$ cat config.mk
export PLATFORM = ihp-sg13g2
export DESIGN_NAME = cfg_sector_writer
export DESIGN_NICKNAME = d
export VERILOG_FILES = /design/src/rtl/cfg_sector_writer.sv
export SDC_FILE = /design/constraint.sdc
export NUM_CORES = 1
export LEC_CHECK = 0
export ABC_AREA = 1
export CORE_MARGIN = 22
export CORE_UTILIZATION = 40
export DETAILED_ROUTE_END_ITERATION = 10
export DONT_BUFFER_PORTS = 1
export SETUP_SLACK_MARGIN = 0.5
export SLEW_MARGIN = 20
export SYNTH_ARGS = -nofsm -noshare
export SYNTH_HDL_FRONTEND = slang
export SYNTH_SLANG_ARGS = --single-unit
$ cat constraint.sdc
create_clock -name timer_clk -period 1.6 [get_ports timer_clk]
set_input_delay 0.32 -clock timer_clk [delete_from_list [all_inputs] [get_ports timer_clk]]
set_output_delay 0.32 -clock timer_clk [all_outputs]
set_load 0.01 [all_outputs]
$ cat src/rtl/cfg_sector_writer.sv
// Writes the configuration sector (magic, status, trim code) to the EEPROM macro with
// program / wait / read-back / compare per word; magic is invalidated first, restored last.
module cfg_sector_writer #(
  parameter logic [31:0] PRE_DEF_NUM = 32'h3111_1511,
  parameter int unsigned PGM_CYCLES  = 8,
  parameter int unsigned RD_CYCLES   = 16,
  parameter int unsigned TMO_CYCLES  = 4095,
  parameter int unsigned MAX_RETRY   = 2
) (
  input  logic        timer_clk,
  input  logic        por_rst,
  input  logic        wr_req,
  input  logic [7:0]  wr_status,
  input  logic [31:0] wr_tcode,
  output logic        wr_busy,
  output logic        wr_done,
  output logic        wr_err,
  output logic [1:0]  wr_err_code,
  output logic [15:0] ee_addr,
  output logic [31:0] ee_data_l2e,
  output logic        ee_pgm_en,
  output logic        ee_rd_en,
  output logic        ee_vs_en,
  input  logic        ee_busy,
  input  logic [31:0] ee_data_e2l
);

  typedef enum logic [2:0] {IDLE, SETUP, PGM, WAIT, RD, CMP, DONE, ERR} state_t;

  localparam logic [11:0] PGM_LAST  = 12'(PGM_CYCLES - 1);
  localparam logic [11:0] RD_LAST   = 12'(RD_CYCLES - 1);
  localparam logic [11:0] TMO_LAST  = 12'(TMO_CYCLES - 1);
  localparam logic [1:0]  RETRY_MAX = 2'(MAX_RETRY);

  state_t      state, next_state;
  logic [11:0] cnt;
  logic [1:0]  idx, next_idx;
  logic [1:0]  retry, next_retry;
  logic [1:0]  next_code;
  logic [7:0]  status_q;
  logic [31:0] tcode_q;
  logic [1:0]  word_addr;
  logic [31:0] word_data;
  logic        accept;

  assign accept = (state == IDLE) && wr_req;

  always_comb begin
    next_state = state;
    next_idx   = idx;
    next_retry = retry;
    next_code  = wr_err_code;
    case (state)
      IDLE: begin
        if (wr_req) begin
          next_state = SETUP;
          next_idx   = 2'd0;
          next_retry = 2'd0;
          next_code  = 2'b00;
        end
      end
      SETUP: next_state = PGM;
      PGM: begin
        if (cnt == PGM_LAST) next_state = WAIT;
      end
      WAIT: begin
        if (!ee_busy) begin
          next_state = RD;
        end else if (cnt == TMO_LAST) begin
          next_state = ERR;
          next_code  = 2'b10;
        end
      end
      RD: begin
        if (cnt == RD_LAST) next_state = CMP;
      end
      CMP: begin
        if (ee_data_e2l == ee_data_l2e) begin
          if (idx == 2'd3) begin
            next_state = DONE;
          end else begin
            next_state = SETUP;
            next_idx   = idx + 2'd1;
            next_retry = 2'd0;
          end
        end else if (retry < RETRY_MAX) begin
          next_state = SETUP;
          next_retry = retry + 2'd1;
        end else begin
          next_state = ERR;
          next_code  = 2'b01;
        end
      end
      DONE, ERR: next_state = IDLE;
      default:   next_state = IDLE;
    endcase
  end

  // Address/data of the word about to be programmed; word 1 and 2 use the captured request values.
  always_comb begin
    word_addr = 2'b01;
    word_data = 32'h0;
    case (next_idx)
      2'd0: begin word_addr = 2'b01; word_data = 32'h0; end
      2'd1: begin word_addr = 2'b10; word_data = {24'h0, status_q}; end
      2'd2: begin word_addr = 2'b11; word_data = tcode_q; end
      2'd3: begin word_addr = 2'b01; word_data = PRE_DEF_NUM; end
      default: begin word_addr = 2'b01; word_data = 32'h0; end
    endcase
  end

  // Outputs are registered from the next state so they line up with the state they describe.
  always_ff @(posedge timer_clk) begin
    if (por_rst) begin
      state       <= IDLE;
      cnt         <= 12'd0;
      idx         <= 2'd0;
      retry       <= 2'd0;
      status_q    <= 8'h0;
      tcode_q     <= 32'h0;
      wr_busy     <= 1'b0;
      wr_done     <= 1'b0;
      wr_err      <= 1'b0;
      wr_err_code <= 2'b00;
      ee_addr     <= 16'hFFF0;
      ee_data_l2e <= 32'h0;
      ee_pgm_en   <= 1'b0;
      ee_rd_en    <= 1'b0;
      ee_vs_en    <= 1'b0;
    end else begin
      state <= next_state;
      idx   <= next_idx;
      retry <= next_retry;
      cnt   <= (next_state != state) ? 12'd0 : cnt + 12'd1;
      if (accept) begin
        status_q <= wr_status;
        tcode_q  <= wr_tcode;
      end
      if (next_state == SETUP) begin
        ee_addr     <= {12'hFFF, word_addr, 2'b00};
        ee_data_l2e <= word_data;
      end
      wr_busy     <= next_state inside {SETUP, PGM, WAIT, RD, CMP};
      ee_vs_en    <= next_state inside {SETUP, PGM, WAIT, RD, CMP};
      ee_pgm_en   <= (next_state == PGM);
      ee_rd_en    <= (next_state == RD);
      wr_done     <= next_state inside {DONE, ERR};
      wr_err_code <= next_code;
      if (accept)                  wr_err <= 1'b0;
      else if (next_state == ERR)  wr_err <= 1'b1;
    end
  end

endmodule

; ---- Word-level counts from Yosys, hierarchy flattened
; Index checks and enable logic that the tools add are counted.
[op_classes]
add_sub_neg = 3
n_eq_ne = 30
order_cmp = 1
mux = 25
reduce_logical = 13
[op_table]
columns = cell, n
row1 = 32-bit case mux with 4 select lines, 1
row2 = 32-bit == test, 1
row3 = "3-bit == test, second input constant", 8
row4 = 3-bit 2-to-1 mux, 8
row5 = 2-bit 2-to-1 mux, 11
row6 = 3-bit case mux with 7 select lines, 1
row7 = "12-bit by 1-bit adder with 12-bit output, second input constant", 1
row8 = "12-bit == test, second input constant", 1
row9 = "12-bit by 3-bit == test with 1-bit output, second input constant", 1
row10 = "12-bit by 4-bit == test with 1-bit output, second input constant", 1
row11 = "3-bit by 2-bit == test with 1-bit output, second input constant", 4
row12 = 2-bit case mux with 3 select lines, 2
row13 = "2-bit inequality test, second input constant", 5
row14 = 2-bit case mux with 2 select lines, 2
row15 = 2-bit OR reduction, 4
row16 = "2-bit == test, second input constant", 3
row17 = "3-bit by 1-bit == test with 1-bit output, second input constant", 2
row18 = "3-bit inequality test, second input constant", 2
row19 = 6-bit AND reduction, 1
row20 = 5-bit nonzero test, 1
row21 = "2-bit by 1-bit adder with 2-bit output, second input constant", 2
row22 = 4-bit AND reduction, 1
row23 = 2-bit nonzero test, 2
row24 = 3-bit logical NOT, 1
row25 = other kinds (6), 6
[totals]
elab_cells = 86
out_inout_bits = 56
regBits = 100
input_bits = 76

; ---- Logic depth before layout (Yosys ltp)
; Gate-level depths: netlist of run 1.
[depth]
depth_word = 7
depth_mapped = 17
ltp_nobuf = 15

; ---- Worst setup path before layout of run 1
; OpenSTA, ideal clock, no wires.
[synth_path]
path_type = input port to flip-flop
startpoint = input port ee_data_e2l[14]
endpoint = register ee_data_l2e[1]
setup_time_ns = 0.118
path_slack_ns = 0.055
t_required_ns = 1.482
cell_stages = 14
n_path_buf = 1
arrival_time_ns = 1.428
cell_sequence = xnor2_1 nand2_1 nor2_2 nand2_2 nor2_2 nand2_2 nand2_2 nand3_1 nand2_2 nand2_2 nor2_2 buf_8 nand2_2 nor2b_1
[synth_between]
elab_chain_cells = 5
elab_cells_between_ends = 11
classes_between = eq/ne: 5 / mux: 5 / reduce/logical: 1
[synth_rtl]
columns = item, line_no
row1 = "start, declared", 25  ; input logic [31:0] ee_data_e2l
row2 = 32-bit == test *, 78  ; if (ee_data_e2l == ee_data_l2e) begin
row3 = 2-bit 2-to-1 mux, 78
row4 = 2-bit case mux with 2 select lines, 53  ; case (state)
row5 = "2-bit == test, or another cell as far along", 103  ; case (next_idx)
row6 = 32-bit case mux with 4 select lines, 103
row7 = "end signal, assigned", 141  ; ee_data_l2e <= word_data;
row8 = "end, declared", 20  ; output logic [31:0] ee_data_l2e,
; Mark *: on every way between the ends. The rest lies on a longest branch, timed or not.
; A chain may end at the register's enable or synchronous reset.

; ---- Worst setup path in the final report of run 1
[layout_path]
startpoint = register ee_data_l2e[13]
endpoint = register ee_data_l2e[17]
[layout_between]
elab_chain_cells = 5
elab_cells_between_ends = 11
classes_between = eq/ne: 5 / mux: 5 / reduce/logical: 1
[layout_rtl]
columns = item, line_no
row1 = 32-bit == test *, 78
row2 = 2-bit 2-to-1 mux, 78
row3 = 2-bit case mux with 2 select lines, 53
row4 = "2-bit == test, or another cell as far along", 103
row5 = 32-bit case mux with 4 select lines, 103
; Marked as above.

==> summary.md, run 1 <==
| Metric | Value |
|---|---|
| Routed Antenna Nets | 0 |
| Fillcell total | around 1,300 |
| Hold WC Path Type | input pin to register |
| Switching Fraction | 20.02% |
| Clock skew | 0.008308 ns |
| Largest cells by area after synthesis | dfrbpq_1, xnor2_1, nand2_2, nor2_1, o21ai_1 |
| Share of total power in sequential cells | between 50% and 60% |
| DP Wirelength | 17.93 mm |
| Top FF cell, synth | dfrbpq_1 |
| TritonCTS clock tree | built |
| 1st-pass router iterations | 4 |
| Fin crit period | 1.664 ns |
| Max Cap Viol | 0 |
| N_taps | 0 |
| Io pins | 132 |
| Nets | 951 |
| Max-fanout violation count | 1 |
| R2R depth | 17 |
| RSZ-0062 raised after global routing | yes |
| GR Overflow Total | 0 |
| Diodes inserted | 0 |
| Flop2flop setup slack | -0.06 ns |
| Compound-Gate Fraction of Synth Area | between 10% and 20% |
| Crit path capture type | register |
| NetSw | between 1000 and 1500 uW |
| Metal3 WL post-DR | 9.518 mm |
| Yosys reg bits | 100 |
| H-Tree Depth | 4 |
| Die area | 41,370 um2 |
| Worst EP required | approximately 1.8 ns |
| Row Count | 41 |
| Avg WL per Cell | around 26 um |
| Reg-to-Reg Start | ee_data_l2e[13] |
| Fin Setup TNS | -1.695 ns |
| Normalized max-slew margin | 89.75% |
| Critical path class | register to register |
| Gate Count Post-Synth | 649 |
| Most common cell in the netlist | dfrbpq_1 |
| Synth top area share | 48.21% |
| Area of the multi-input gates | 4570 um2 |
| Setup crit start | ee_data_l2e[13] |
| Gr usage total | 7.309% |
| Crit Reg-Reg Endpoint | ee_data_l2e[17] |
| Remaining DRCs | 0 |
| Die Wd | between 200 and 250 um |
| Setup crit start kind | register |
| Register Area | 4912 um2 |
| Layout Area Growth over Synthesis | 36.06% |
| Vias | 4,594 |
| Share of post-route cells with drive strength above 1 | a little under a third |
| Final Hold Vio Count | 0 |
| Die H | 203.4 um |
| Clock tree sinks | 100 |
| Max Fclk | 0.6009 GHz |
| First-pass GRT wire length | ~34 mm |
| Final period utilization | 104.0% |
| WL final | ~23 mm |
| Post-route total power | 7323 uW |
| Uppermost layer routed | Metal4 |
| Failing checks | max-fanout violations, negative setup slack |
| Critical Path Sink | ee_data_l2e[17] |
| Pin count of the biggest net entering global routing | 17 |
| CP arrival | approximately 1.9 ns |
| Mux share of post-synthesis cell area | 0% |
| IR drop worst, VDD | 8.257 mV |
| Cell taking the most area after synthesis | dfrbpq_1 |
| Max clock buf depth | 2 |
| Final Max Slew Viols | 0 |
| Internal power | 5856 uW |
| DRT Metal2 WL | 12.44 mm |
| Setup slack after layout | -0.06406 ns |
| Count of warnings emitted by yosys | 1 |
| Run status | complete, but fails checks |
| Core area | 24,620 um2 |
| Pwr dens | 529.6 nW/um2 |
| Setup-failing EPs final | 45 |
| Final instance area | 13,830 um2 |
| CTS buffer count | 17 |
| Synth top cells by count | dfrbpq_1, nor2_1, inv_1, nand2_1, o21ai_1 |
| Register clock-pin slew on the reported worst setup and hold paths | ~0.030 ns |
| Placer congestion estimate | 0.5493 |
| 1st-iter DRT viols | 236 |
| Post-synthesis sequential area ratio | 48.21% |
| Logic gate share of total power | 17.4% |
| Area after DPL | 11,360 um2 |
| Cell area after synthesis | 10,160 um2 |
| Slew of the pin with the lowest slew margin | 0.2571 ns |
| Worst skew pair latency | 0.31 ns |
| I/O Buffers | 0 |
| Largest family of logic cells by synthesized area | simple AND/OR/NAND/NOR gates |
| Number of global-route vias before repair | 4,716 |
| Syn Area/Cell | 15.66 um2 |
| Initial antenna violation count | 0 |
| Clock share of power | 31.1% |
| Post-synthesis xor/xnor area fraction | 6.142% |
| # hold bufs at CTS | 0 |
| Crit-path max FO | 8 |
| Metal4 wire len | 766 um |
| Via-to-Cell Ratio | 5.191 |
| Root Driver | buf_8 |
| Starting density of the core | 41.27% |
| Post-synthesis simple-gate area fraction | 24.76% |
| Post-synth cell types | 28 |
| Leakage Power | 0.7868 uW |
-- state kept, by name, indices dropped and copies added (netlist names) --
| name | flops |
|---|---|
| ee_data_l2e | 32 |
| tcode_q | 32 |
| cnt | 12 |
| status_q | 8 |
| state | 3 |
| ee_addr | 2 |
| idx | 2 |
| retry | 2 |
| wr_err_code | 2 |
| ee_pgm_en | 1 |
| ee_rd_en | 1 |
| ee_vs_en | 1 |
| wr_done | 1 |
| wr_err | 1 |
-- final cells by class --
class                      instances  share of cell area [%]
multi-input combinational        432                   33.05
tie                              114                   5.983
inverter                          69                   2.874
clock inverter                    12                  0.4724
sequential                       100                   35.52
clock buffer                      17                   5.419
timing repair buffer             141                   16.68
-- per-stage QoR --
step / worst slack, ns / hold WS [ns] / instances / util [%]
after global placement: -0.2197 / 0.2753 / 821 / 46.12
after CTS: -0.02932 / 0.05839 / 873 / 53.27
after floorplan: 0.08022 / 0.2661 / 761 / -
final: -0.06406 / 0.07102 / 885 / 56.16
after detailed placement: -0.2838 / 0.2802 / 821 / 46.12
after global routing: -0.1741 / 0.05767 / 885 / 56.16
-- layout by cell type (no fill, tap or decap), types with 10 or more instances in the layout --
master    count
a21oi_2      21
xnor2_1      40
buf_2        13
buf_8        26
nand3_1      14
nand2_2      77
buf_16       37
nand2_1      35
nor2_1       34
tiehi       112
o21ai_1      52
nor3_2       13
nand2b_2     10
buf_1        75
nor2_2       61
a21oi_1      44
inv_1        77
dfrbpq_1     93
-- repair_timing --
item	in CTS	in global routing
gates resized for setup	105	82
endpoints found under the setup margin	88	83
pin swaps	54	47
setup buffers	23	12
-- how the worst min path moves through the flow --
stage                start          end  slack (ns)  cells after the start
6_report           por_rst     state[1]        0.07                      1
5_1_grt            por_rst     state[1]        0.06                      1
4_1_cts            por_rst   ee_addr[2]        0.06                      1
3_5_place_dp   tcode_q[15]  tcode_q[15]        0.28                      2
3_3_place_gp   tcode_q[23]  tcode_q[23]        0.28                      2
2_1_floorplan  tcode_q[13]  tcode_q[13]        0.27                      2
-- kinds of logic (layout without fill, tap and decap cells) --
| group | Yosys count | in the layout |
|---|---|---|
| AO/OA/AOI/OAI | 117 | 117 |
| buffers and inverters | 115 | 239 |
| AND/OR/NAND/NOR | 272 | 272 |
| other | 2 | 114 |
| XOR/XNOR | 43 | 43 |
| flip-flops | 100 | 100 |
-- layer usage --
metal	track usage [%]	up-vias
Metal1	-	2478
Metal2	18.79	2014
Metal3	11.21	102
Metal4	0.09591	0
Metal5	0	-
-- power by group through the flow --
stage,Sequential [uW],Clock (uW),Combinational [uW]
after floorplan,3810,0,630
after global placement,3790,0,850
after CTS,3770,2320,1110
after detailed placement,3800,0,870
final,3770,2280,1270
after global routing,3790,2420,1390
-- critical path, stage by stage (launching register included) --
cell,delay (ns)
dfrbpq_1,0.19
xnor2_1,0.10
nand2_1,0.07
buf_4,0.09
nor2_2,0.05
nand2_2,0.05
nor2_2,0.12
buf_2,0.12
nand4_1,0.13
nand2_2,0.07
nand3_1,0.12
buf_2,0.13
inv_8,0.05
buf_16,0.08
nand2_2,0.04
nand2_2,0.04
nand2_2,0.05
nor2_2,0.05
(Power assumes the default switching activity.)
==> run 2, diff against run 1 <==
--- a/config.mk
+++ b/config.mk
@@ -5,11 +5,11 @@
 export SDC_FILE = /design/constraint.sdc
 export NUM_CORES = 1
 export LEC_CHECK = 0
-export ABC_AREA = 1
 export CORE_MARGIN = 22
 export CORE_UTILIZATION = 40
 export DETAILED_ROUTE_END_ITERATION = 10
 export DONT_BUFFER_PORTS = 1
+export RECOVER_POWER = 25
 export SETUP_SLACK_MARGIN = 0.5
 export SLEW_MARGIN = 20
 export SYNTH_ARGS = -nofsm -noshare
==> run 2 against run 1 <==
Compared with the run above: the flow still finishes with violations (max-fanout violations, negative setup slack); clock skew grew 0.00090 ns; power fell by 11%; highest routed layer unchanged; combinational power is 47% lower; critical path depth decreased by 5; critical path type unchanged; wire length fell by 1.1%; global-route usage increased by 0.45 points; synthesized area is 8.1% lower; via count shrank 3.0%; register-to-register slack got worse by 0.21 ns.
==> summary.md, run 2 <==
| Metric | Value |
|---|---|
| Run status | complete, but fails checks |
| Failing checks | max-fanout violations, negative setup slack |
| Synth top cells by count | dfrbpq_1, nand2_1, a21oi_1, buf_1, xor2_1 |
| Top FF cell, synth | dfrbpq_1 |
| Gr usage total | between 7 and 8% |
| Crit-path slowest cell | nor4_2 |
| Clock share of power | 35.1% |
| DP Wirelength | 17.20 mm |
| Metal3 WL post-DR | 9.740 mm |
| Crit Reg-Reg Endpoint | cnt[7] |
| Io pins | 132 |
| CTS buffer count | 17 |
| Pwr dens | 500.9 nW/um2 |
| DRT Metal2 WL | 11.90 mm |
| CP bufs+invs | 4 |
| Starting density of the core | 40.47% |
| First-pass GRT wire length | between 30 and 40 mm |
| Uppermost layer routed | Metal4 |
| Remaining DRCs | 0 |
| Final period utilization | 117.2% |
| Fin crit period | between 1.5 and 2 ns |
| Reg-to-Reg Start | ee_data_l2e[19] |
| Crit path top cell by count | buf_2 |
| Metal4 wire len | about 840 um |
| Critical path class | register to register |
| Crit path capture type | register |
| Max-fanout violation count | 1 |
| Cell area after synthesis | 9341 um2 |
| Crit-path max FO | 4 |
| NetSw | 1105 uW |
| Setup slack after layout | -0.2745 ns |
| Syn Area/Cell | 16.24 um2 |
| Worst Hold Launch | por_rst |
| Largest regs | ee_data_l2e (32), tcode_q (32), cnt (12) |
| N_taps | 0 |
| Hold Path Stages | 1 |
| Worst EP required | around 1.8 ns |
| H-Tree Depth | 4 |
| Row Count | 40 |
| GR Overflow Total | 0 |
| Share of post-route cells with drive strength above 1 | 20.42% |
| Layout Area Growth over Synthesis | 38.77% |
| 1st-iter DRT viols | about 260 |
| Nets | 884 |
| Vias | 4,454 |
| Avg WL per Cell | 27.48 um |
| Routed Antenna Nets | 0 |
| Register clock-pin slew on the reported worst setup and hold paths | 0.03 ns |
| Die H | 196.8 um |
| Pin count of the biggest net entering global routing | 71 |
| I/O Buffers | 0 |
| Most frequent cells in the layout | tiehi, dfrbpq_1, buf_1, nand2_1, a21oi_1 |
| RSZ-0062 raised after global routing | yes |
| Internal power | 5388 uW |
| Synth top area share | 52.45% |
| # hold bufs at CTS | 0 |
| TritonCTS clock tree | built |
| IR drop worst, VDD | around 7.3 mV |
| Normalized max-slew margin | 90.43% |
| Yosys reg bits | 100 |
| Final Hold Slack | 0.08018 ns |
| Setup crit start | ee_data_l2e[19] |
| Flop2flop setup slack | -0.27 ns |
| Worst skew pair latency | about 0.30 ns |
| Largest cells by area after synthesis | dfrbpq_1, nand2_1, xor2_1, a21oi_1, o21ai_1 |
| Worst hold endpoint | ee_vs_en |
| Final Hold Vio Count | 0 |
| CP delay by family, top | simple AND/OR/NAND/NOR gates |
| Initial antenna violation count | 0 |
| Final Max Slew Viols | 0 |
| Leakage Power | 0.7218 uW |
| Setup crit start kind | register |
| Clock skew | 0.009209 ns |
| Max Fclk | about 0.53 GHz |
| Sequence of cells on the critical path | xor2_1 > nor4_2 > nand4_1 > o21ai_1 > buf_2 > buf_2 > and2_1 > buf_2 > a22oi_1 > a21o_2 > buf_8 > nor3_2 |
| Via-to-Cell Ratio | 5.445 |
| Worst path max stage delay | 0.24 ns |
| Hold WC Path Type | input pin to register |
| Share of total power in sequential cells | 54.5% |
| Clock tree sinks | 100 |
| Placer congestion estimate | 0.5657 |
| Slew of the pin with the lowest slew margin | 0.2399 ns |
| 1st-pass router iterations | 4 |
| Setup-failing EPs final | 53 |
| Logic gate share of total power | 10.4% |
| Post-route total power | 6493 uW |
| Die area | 38,730 um2 |
| Post-synth cell types | 34 |
| Diodes inserted | 0 |
| Post-synthesis sequential area ratio | 52.45% |
| Die Wd | 196.8 um |
| Max clock buf depth | 2 |
| WL final | 22.48 mm |
| Most common cell in the netlist | dfrbpq_1 |
| Max Cap Viol | 0 |
| Core area | 23,080 um2 |
| Number of global-route vias before repair | between 4,000 and 5,000 |
| R2R depth | 12 |
| CP arrival | 2.04 ns |
| Gate Count Post-Synth | between 500 and 600 |
| Cell taking the most area after synthesis | dfrbpq_1 |
| Switching Fraction | 17.01% |
| Commonest non-fill, non-tap cell in the layout | tiehi |
| Root Driver | buf_8 |
| Count of warnings emitted by yosys | 1 |
run 2: cell types whose count changed after synthesis, sizes merged, moves of 13 or more:
| cell | change |
|---|---|
| and2 | +13 |
| inv | -38 |
| nand2 | -16 |
| nor2 | -83 |
| o21ai | -16 |
| xnor2 | -34 |
| xor2 | +34 |
run 2: per-stage QoR:
step           std cells  setup TNS (ns)  utilization, %  area [um2]  worst slack [ns]
5_1_grt              818          -16.10           56.16       12960           -0.3536
3_5_place_dp         745          -13.87           46.83       10810           -0.3460
6_report             818          -11.18           56.16       12960           -0.2745
4_1_cts              807          -6.079           53.81       12420           -0.1835
2_1_floorplan        687          -3.997               -       10370           -0.1524
3_3_place_gp         745          -11.87           46.83       10810           -0.3014
run 2: area by class of cell:
| type | instances | area (um2) |
|---|---|---|
| Inverter | 31 | 168.7 |
| Clock buffer | 17 | 749.3 |
| Clock inverter | 12 | 65.32 |
| Multi-Input combinational cell | 388 | 4169 |
| Sequential cell | 100 | 4906 |
| Timing Repair Buffer | 156 | 2076 |
| Tie cell | 114 | 827.4 |
| Fill cell | 1234 | 10120 |
run 2: logic make-up after synthesis:
group	after synthesis	synth area share (%)
AO/OA/AOI/OAI	110	11.42
XOR/XNOR	43	6.682
buffers and inverters	85	6.974
flip-flops	100	52.45
multiplexers	1	0.1943
other	2	0.1554
AND/OR/NAND/NOR	234	22.13
run 2: how the worst max path moves through the flow:
stage / endpoint / slack [ns] / depth (start not counted)
global route: ee_data_l2e[26] / -0.35 / 12
finish: cnt[7] / -0.27 / 12
detailed placement: ee_data_l2e[17] / -0.35 / 11
global placement: ee_data_l2e[11] / -0.30 / 11
floorplan: ee_data_l2e[11] / -0.15 / 12
CTS: ee_data_l2e[17] / -0.18 / 11
run 2: what timing repair did:
item	in CTS	in global routing
endpoints found under the setup margin	100	100
pin swaps	39	23
setup buffers	33	11
resized for setup	99	58
run 2: power by group through the flow:
stage	sequential, uW	clock [uW]	combinational (uW)
6_report	3540	2280	672
3_3_place_gp	3570	0	361
3_5_place_dp	3570	0	369
4_1_cts	3540	2330	530
5_1_grt	3550	2420	723
2_1_floorplan	3560	0	300
run 2: routing by layer:
metal	track usage [%]	up-vias
Metal2	19.32	1973
Metal5	0	-
Metal3	12.34	120
Metal4	0.1728	0
Metal1	-	2361
run 2: worst register-to-register path, delay by kind of cell (launching register included):
kind | cells | stage delay (ns)
buf+inv | 4 | 0.41
compound gates | 3 | 0.40
flops | 1 | 0.19
simple gates | 4 | 0.64
xor+xnor | 1 | 0.12
==> run 3, diff against run 2 <==
--- a/config.mk
+++ b/config.mk
@@ -9,6 +9,7 @@
 export CORE_UTILIZATION = 40
 export DETAILED_ROUTE_END_ITERATION = 10
 export DONT_BUFFER_PORTS = 1
+export GPL_TIMING_DRIVEN = 0
 export RECOVER_POWER = 25
 export SETUP_SLACK_MARGIN = 0.5
 export SLEW_MARGIN = 20
==> run 3 against run 2 <==
Compared with the run above: the run still ends with max-fanout violations, negative setup slack unresolved; non-clock buffer count decreased by 23; critical path depth shrank 1; critical path type unchanged; core utilization increased by 2.0 points; via count up 3.9%.
==> summary.md, run 3 (same netlist as run 2, synthesis figures left out) <==
| Metric | Value |
|---|---|
| Final instance area | around 13,000 um2 |
| 1st-iter DRT viols | between 200 and 250 |
| Starting density of the core | 40.47% |
| Clock share of power | 34.3% |
| GRT Max-Usage Layer | Metal2 |
| Io pins | about 130 |
| Share of total power in sequential cells | 52.8% |
| Crit-path slowest cell | nand4_1 |
| Worst Hold Launch | wr_tcode[15] |
| GR Overflow Total | 0 |
| Avg WL per Cell | around 32 um |
| IR drop worst, VDD | 7.760 mV |
| Leakage Power | 0.7182 uW |
| Sequence of cells on the critical path | xor2_1 > nor4_2 > nand4_1 > o21ai_1 > buf_1 > nor2_2 > nor4_2 > buf_8 > buf_1 > nand2_2 > o21ai_1 |
| Fin crit period | ~2 ns |
| Via-to-Cell Ratio | around 5.8 |
| Fin Setup TNS | -18.28 ns |
| Placer congestion estimate | 0.5621 |
| Setup slack after layout | -0.4066 ns |
| WL final | 25.19 mm |
| Core area | roughly 23,000 um2 |
| Final Hold Vio Count | 0 |
| Diodes inserted | 0 |
| Most frequent cells in the layout | tiehi, dfrbpq_1, buf_1, nand2_2, nand2_1 |
| I/O Buffers | 0 |
| Internal power | 5503 uW |
| Clock tree sinks | 100 |
| CP delay by family, top | simple AND/OR/NAND/NOR gates |
| Normalized max-slew margin | 88.74% |
| NetSw | around 1200 uW |
| Commonest non-fill, non-tap cell in the layout | tiehi |
| Share of post-route cells with drive strength above 1 | between 20 and 30% |
| N_taps | 0 |
| Hold WC Path Type | input pin to register |
| Metal3 WL post-DR | 11.31 mm |
| # hold bufs at CTS | 0 |
| Register clock-pin slew on the reported worst setup and hold paths | 0.03 ns |
| Remaining DRCs | 0 |
| Die Wd | 196.8 um |
| R2R depth | 11 |
| Metal3 Usage GRT | around 14% |
| Worst skew pair latency | 0.31 ns |
| Crit-path max FO | 7 |
| Max-fanout violation count | 1 |
| Initial antenna violation count | 0 |
| H-Tree Depth | 4 |
| Clock skew | about 0.015 ns |
| Flop2flop setup slack | -0.41 ns |
| CP arrival | 2.16 ns |
| 1st-pass router iterations | 4 |
| DRT Metal2 WL | approximately 13 mm |
| CTS buffer count | 17 |
| Crit path capture type | register |
| Failing checks | max-fanout violations, negative setup slack |
| Max Cap Viol | 0 |
| Nets | around 860 |
| Metal4 usage | 0.3801% |
| CP bufs+invs | 3 |
| Setup-failing EPs final | 57 |
| Worst EP required | 1.75 ns |
| Die H | 196.8 um |
| Metal4 wire len | approximately 1.2 mm |
| DP Wirelength | 18.33 mm |
| Run status | complete, but fails checks |
| Slew of the pin with the lowest slew margin | 0.2823 ns |
| Gr usage total | 8.301% |
| Max clock buf depth | 2 |
| Die area | 38,730 um2 |
| Final period utilization | 125.4% |
| Final Max Slew Viols | 0 |
| Critical path class | register to register |
| Routed Antenna Nets | 0 |
| Final Hold Slack | 0.1131 ns |
| Vias | ~4,600 |
| Max Fclk | 0.4984 GHz |
| Worst hold endpoint | tcode_q[15] |
| Switching Fraction | 18.00% |
| Pwr dens | 500.3 nW/um2 |
| Logic gate share of total power | between 10% and 20% |
| RSZ-0062 raised after global routing | yes |
| Number of global-route vias before repair | between 4,000 and 5,000 |
| Setup crit start kind | register |
| Pin count of the biggest net entering global routing | 17 |
| Layout Area Growth over Synthesis | 43.61% |
| Hold Path Stages | 2 |
| Worst path max stage delay | 0.25 ns |
| Root Driver | buf_8 |
| Grt Metal2 use | around a fifth |
| First-pass GRT wire length | about 35 mm |
| Crit Reg-Reg Endpoint | ee_data_l2e[1] |
| TritonCTS clock tree | built |
| Area after DPL | 10,570 um2 |
| Reg-to-Reg Start | ee_data_l2e[11] |
| Largest regs | ee_data_l2e (32), tcode_q (32), cnt (12) |
| Row Count | 40 |
run 3: changes by cell type in the layout (fill, tap and decap cells not counted), sizes merged:
cell  change
buf      -23
run 3: worst reg2reg max path, stage by stage, from the launching register on:
cell	delay, ns
dfrbpq_1	0.23
xor2_1	0.13
nor4_2	0.24
nand4_1	0.26
o21ai_1	0.22
buf_1	0.12
nor2_2	0.04
nor4_2	0.12
buf_8	0.14
buf_1	0.09
nand2_2	0.14
o21ai_1	0.14
run 3: stage by stage:
step           cells  setup WS (ns)  utilization, %  total power (uW)
5_1_grt          795        -0.5451           58.12              6896
2_1_floorplan    687        -0.1524               -              3855
3_5_place_dp     715        -0.9039           45.79              3995
4_1_cts          780        -0.3184           55.38              6575
6_report         795        -0.4066           58.12              6711
3_3_place_gp     687        -0.6308           44.91              3955
run 3: power groups by stage:
stage / sequential, uW / combinational (uW) / clock (uW)
3_5_place_dp: 3570 / 424 / 0
6_report: 3540 / 864 / 2300
2_1_floorplan: 3560 / 300 / 0
4_1_cts: 3540 / 694 / 2340
5_1_grt: 3550 / 913 / 2430
3_3_place_gp: 3570 / 386 / 0
run 3: area by class of cell:
class                   count  area (um2)
fillers                  1162        9665
flip-flops and latches    100        4915
multi-input cells         388        4360
repair buffers             79        1379
plain buffers              54       948.9
tie cells                 114       827.4
clock buffers              17       749.3
inverters                  31       168.7
clock inverters            12       65.32
run 3: worst max-delay path by stage:
stage | endpoint | start | cells after the start
after floorplan | ee_data_l2e[11] | ee_data_e2l[19] | 12
after global placement | ee_data_l2e[30] | ee_data_e2l[24] | 11
after detailed placement | ee_data_l2e[30] | ee_data_e2l[24] | 13
after CTS | ee_data_l2e[11] | ee_data_l2e[24] | 14
after global routing | ee_data_l2e[30] | ee_data_l2e[0] | 13
final | ee_data_l2e[1] | ee_data_l2e[11] | 11
run 3: per-layer routing:
metal	share of wire, %	vias to the layer above
Metal1	-	2320
Metal2	50	2158
Metal3	45	147
Metal4	4.6	2
Metal5	0.067	-
run 3: what timing repair did:
action                                  4_1_cts  5_1_grt
pin swaps                                    38       27
resized for setup                           181       62
endpoints found under the hold margin         0        0
endpoints found under the setup margin      100      100
setup buffers                                36       15
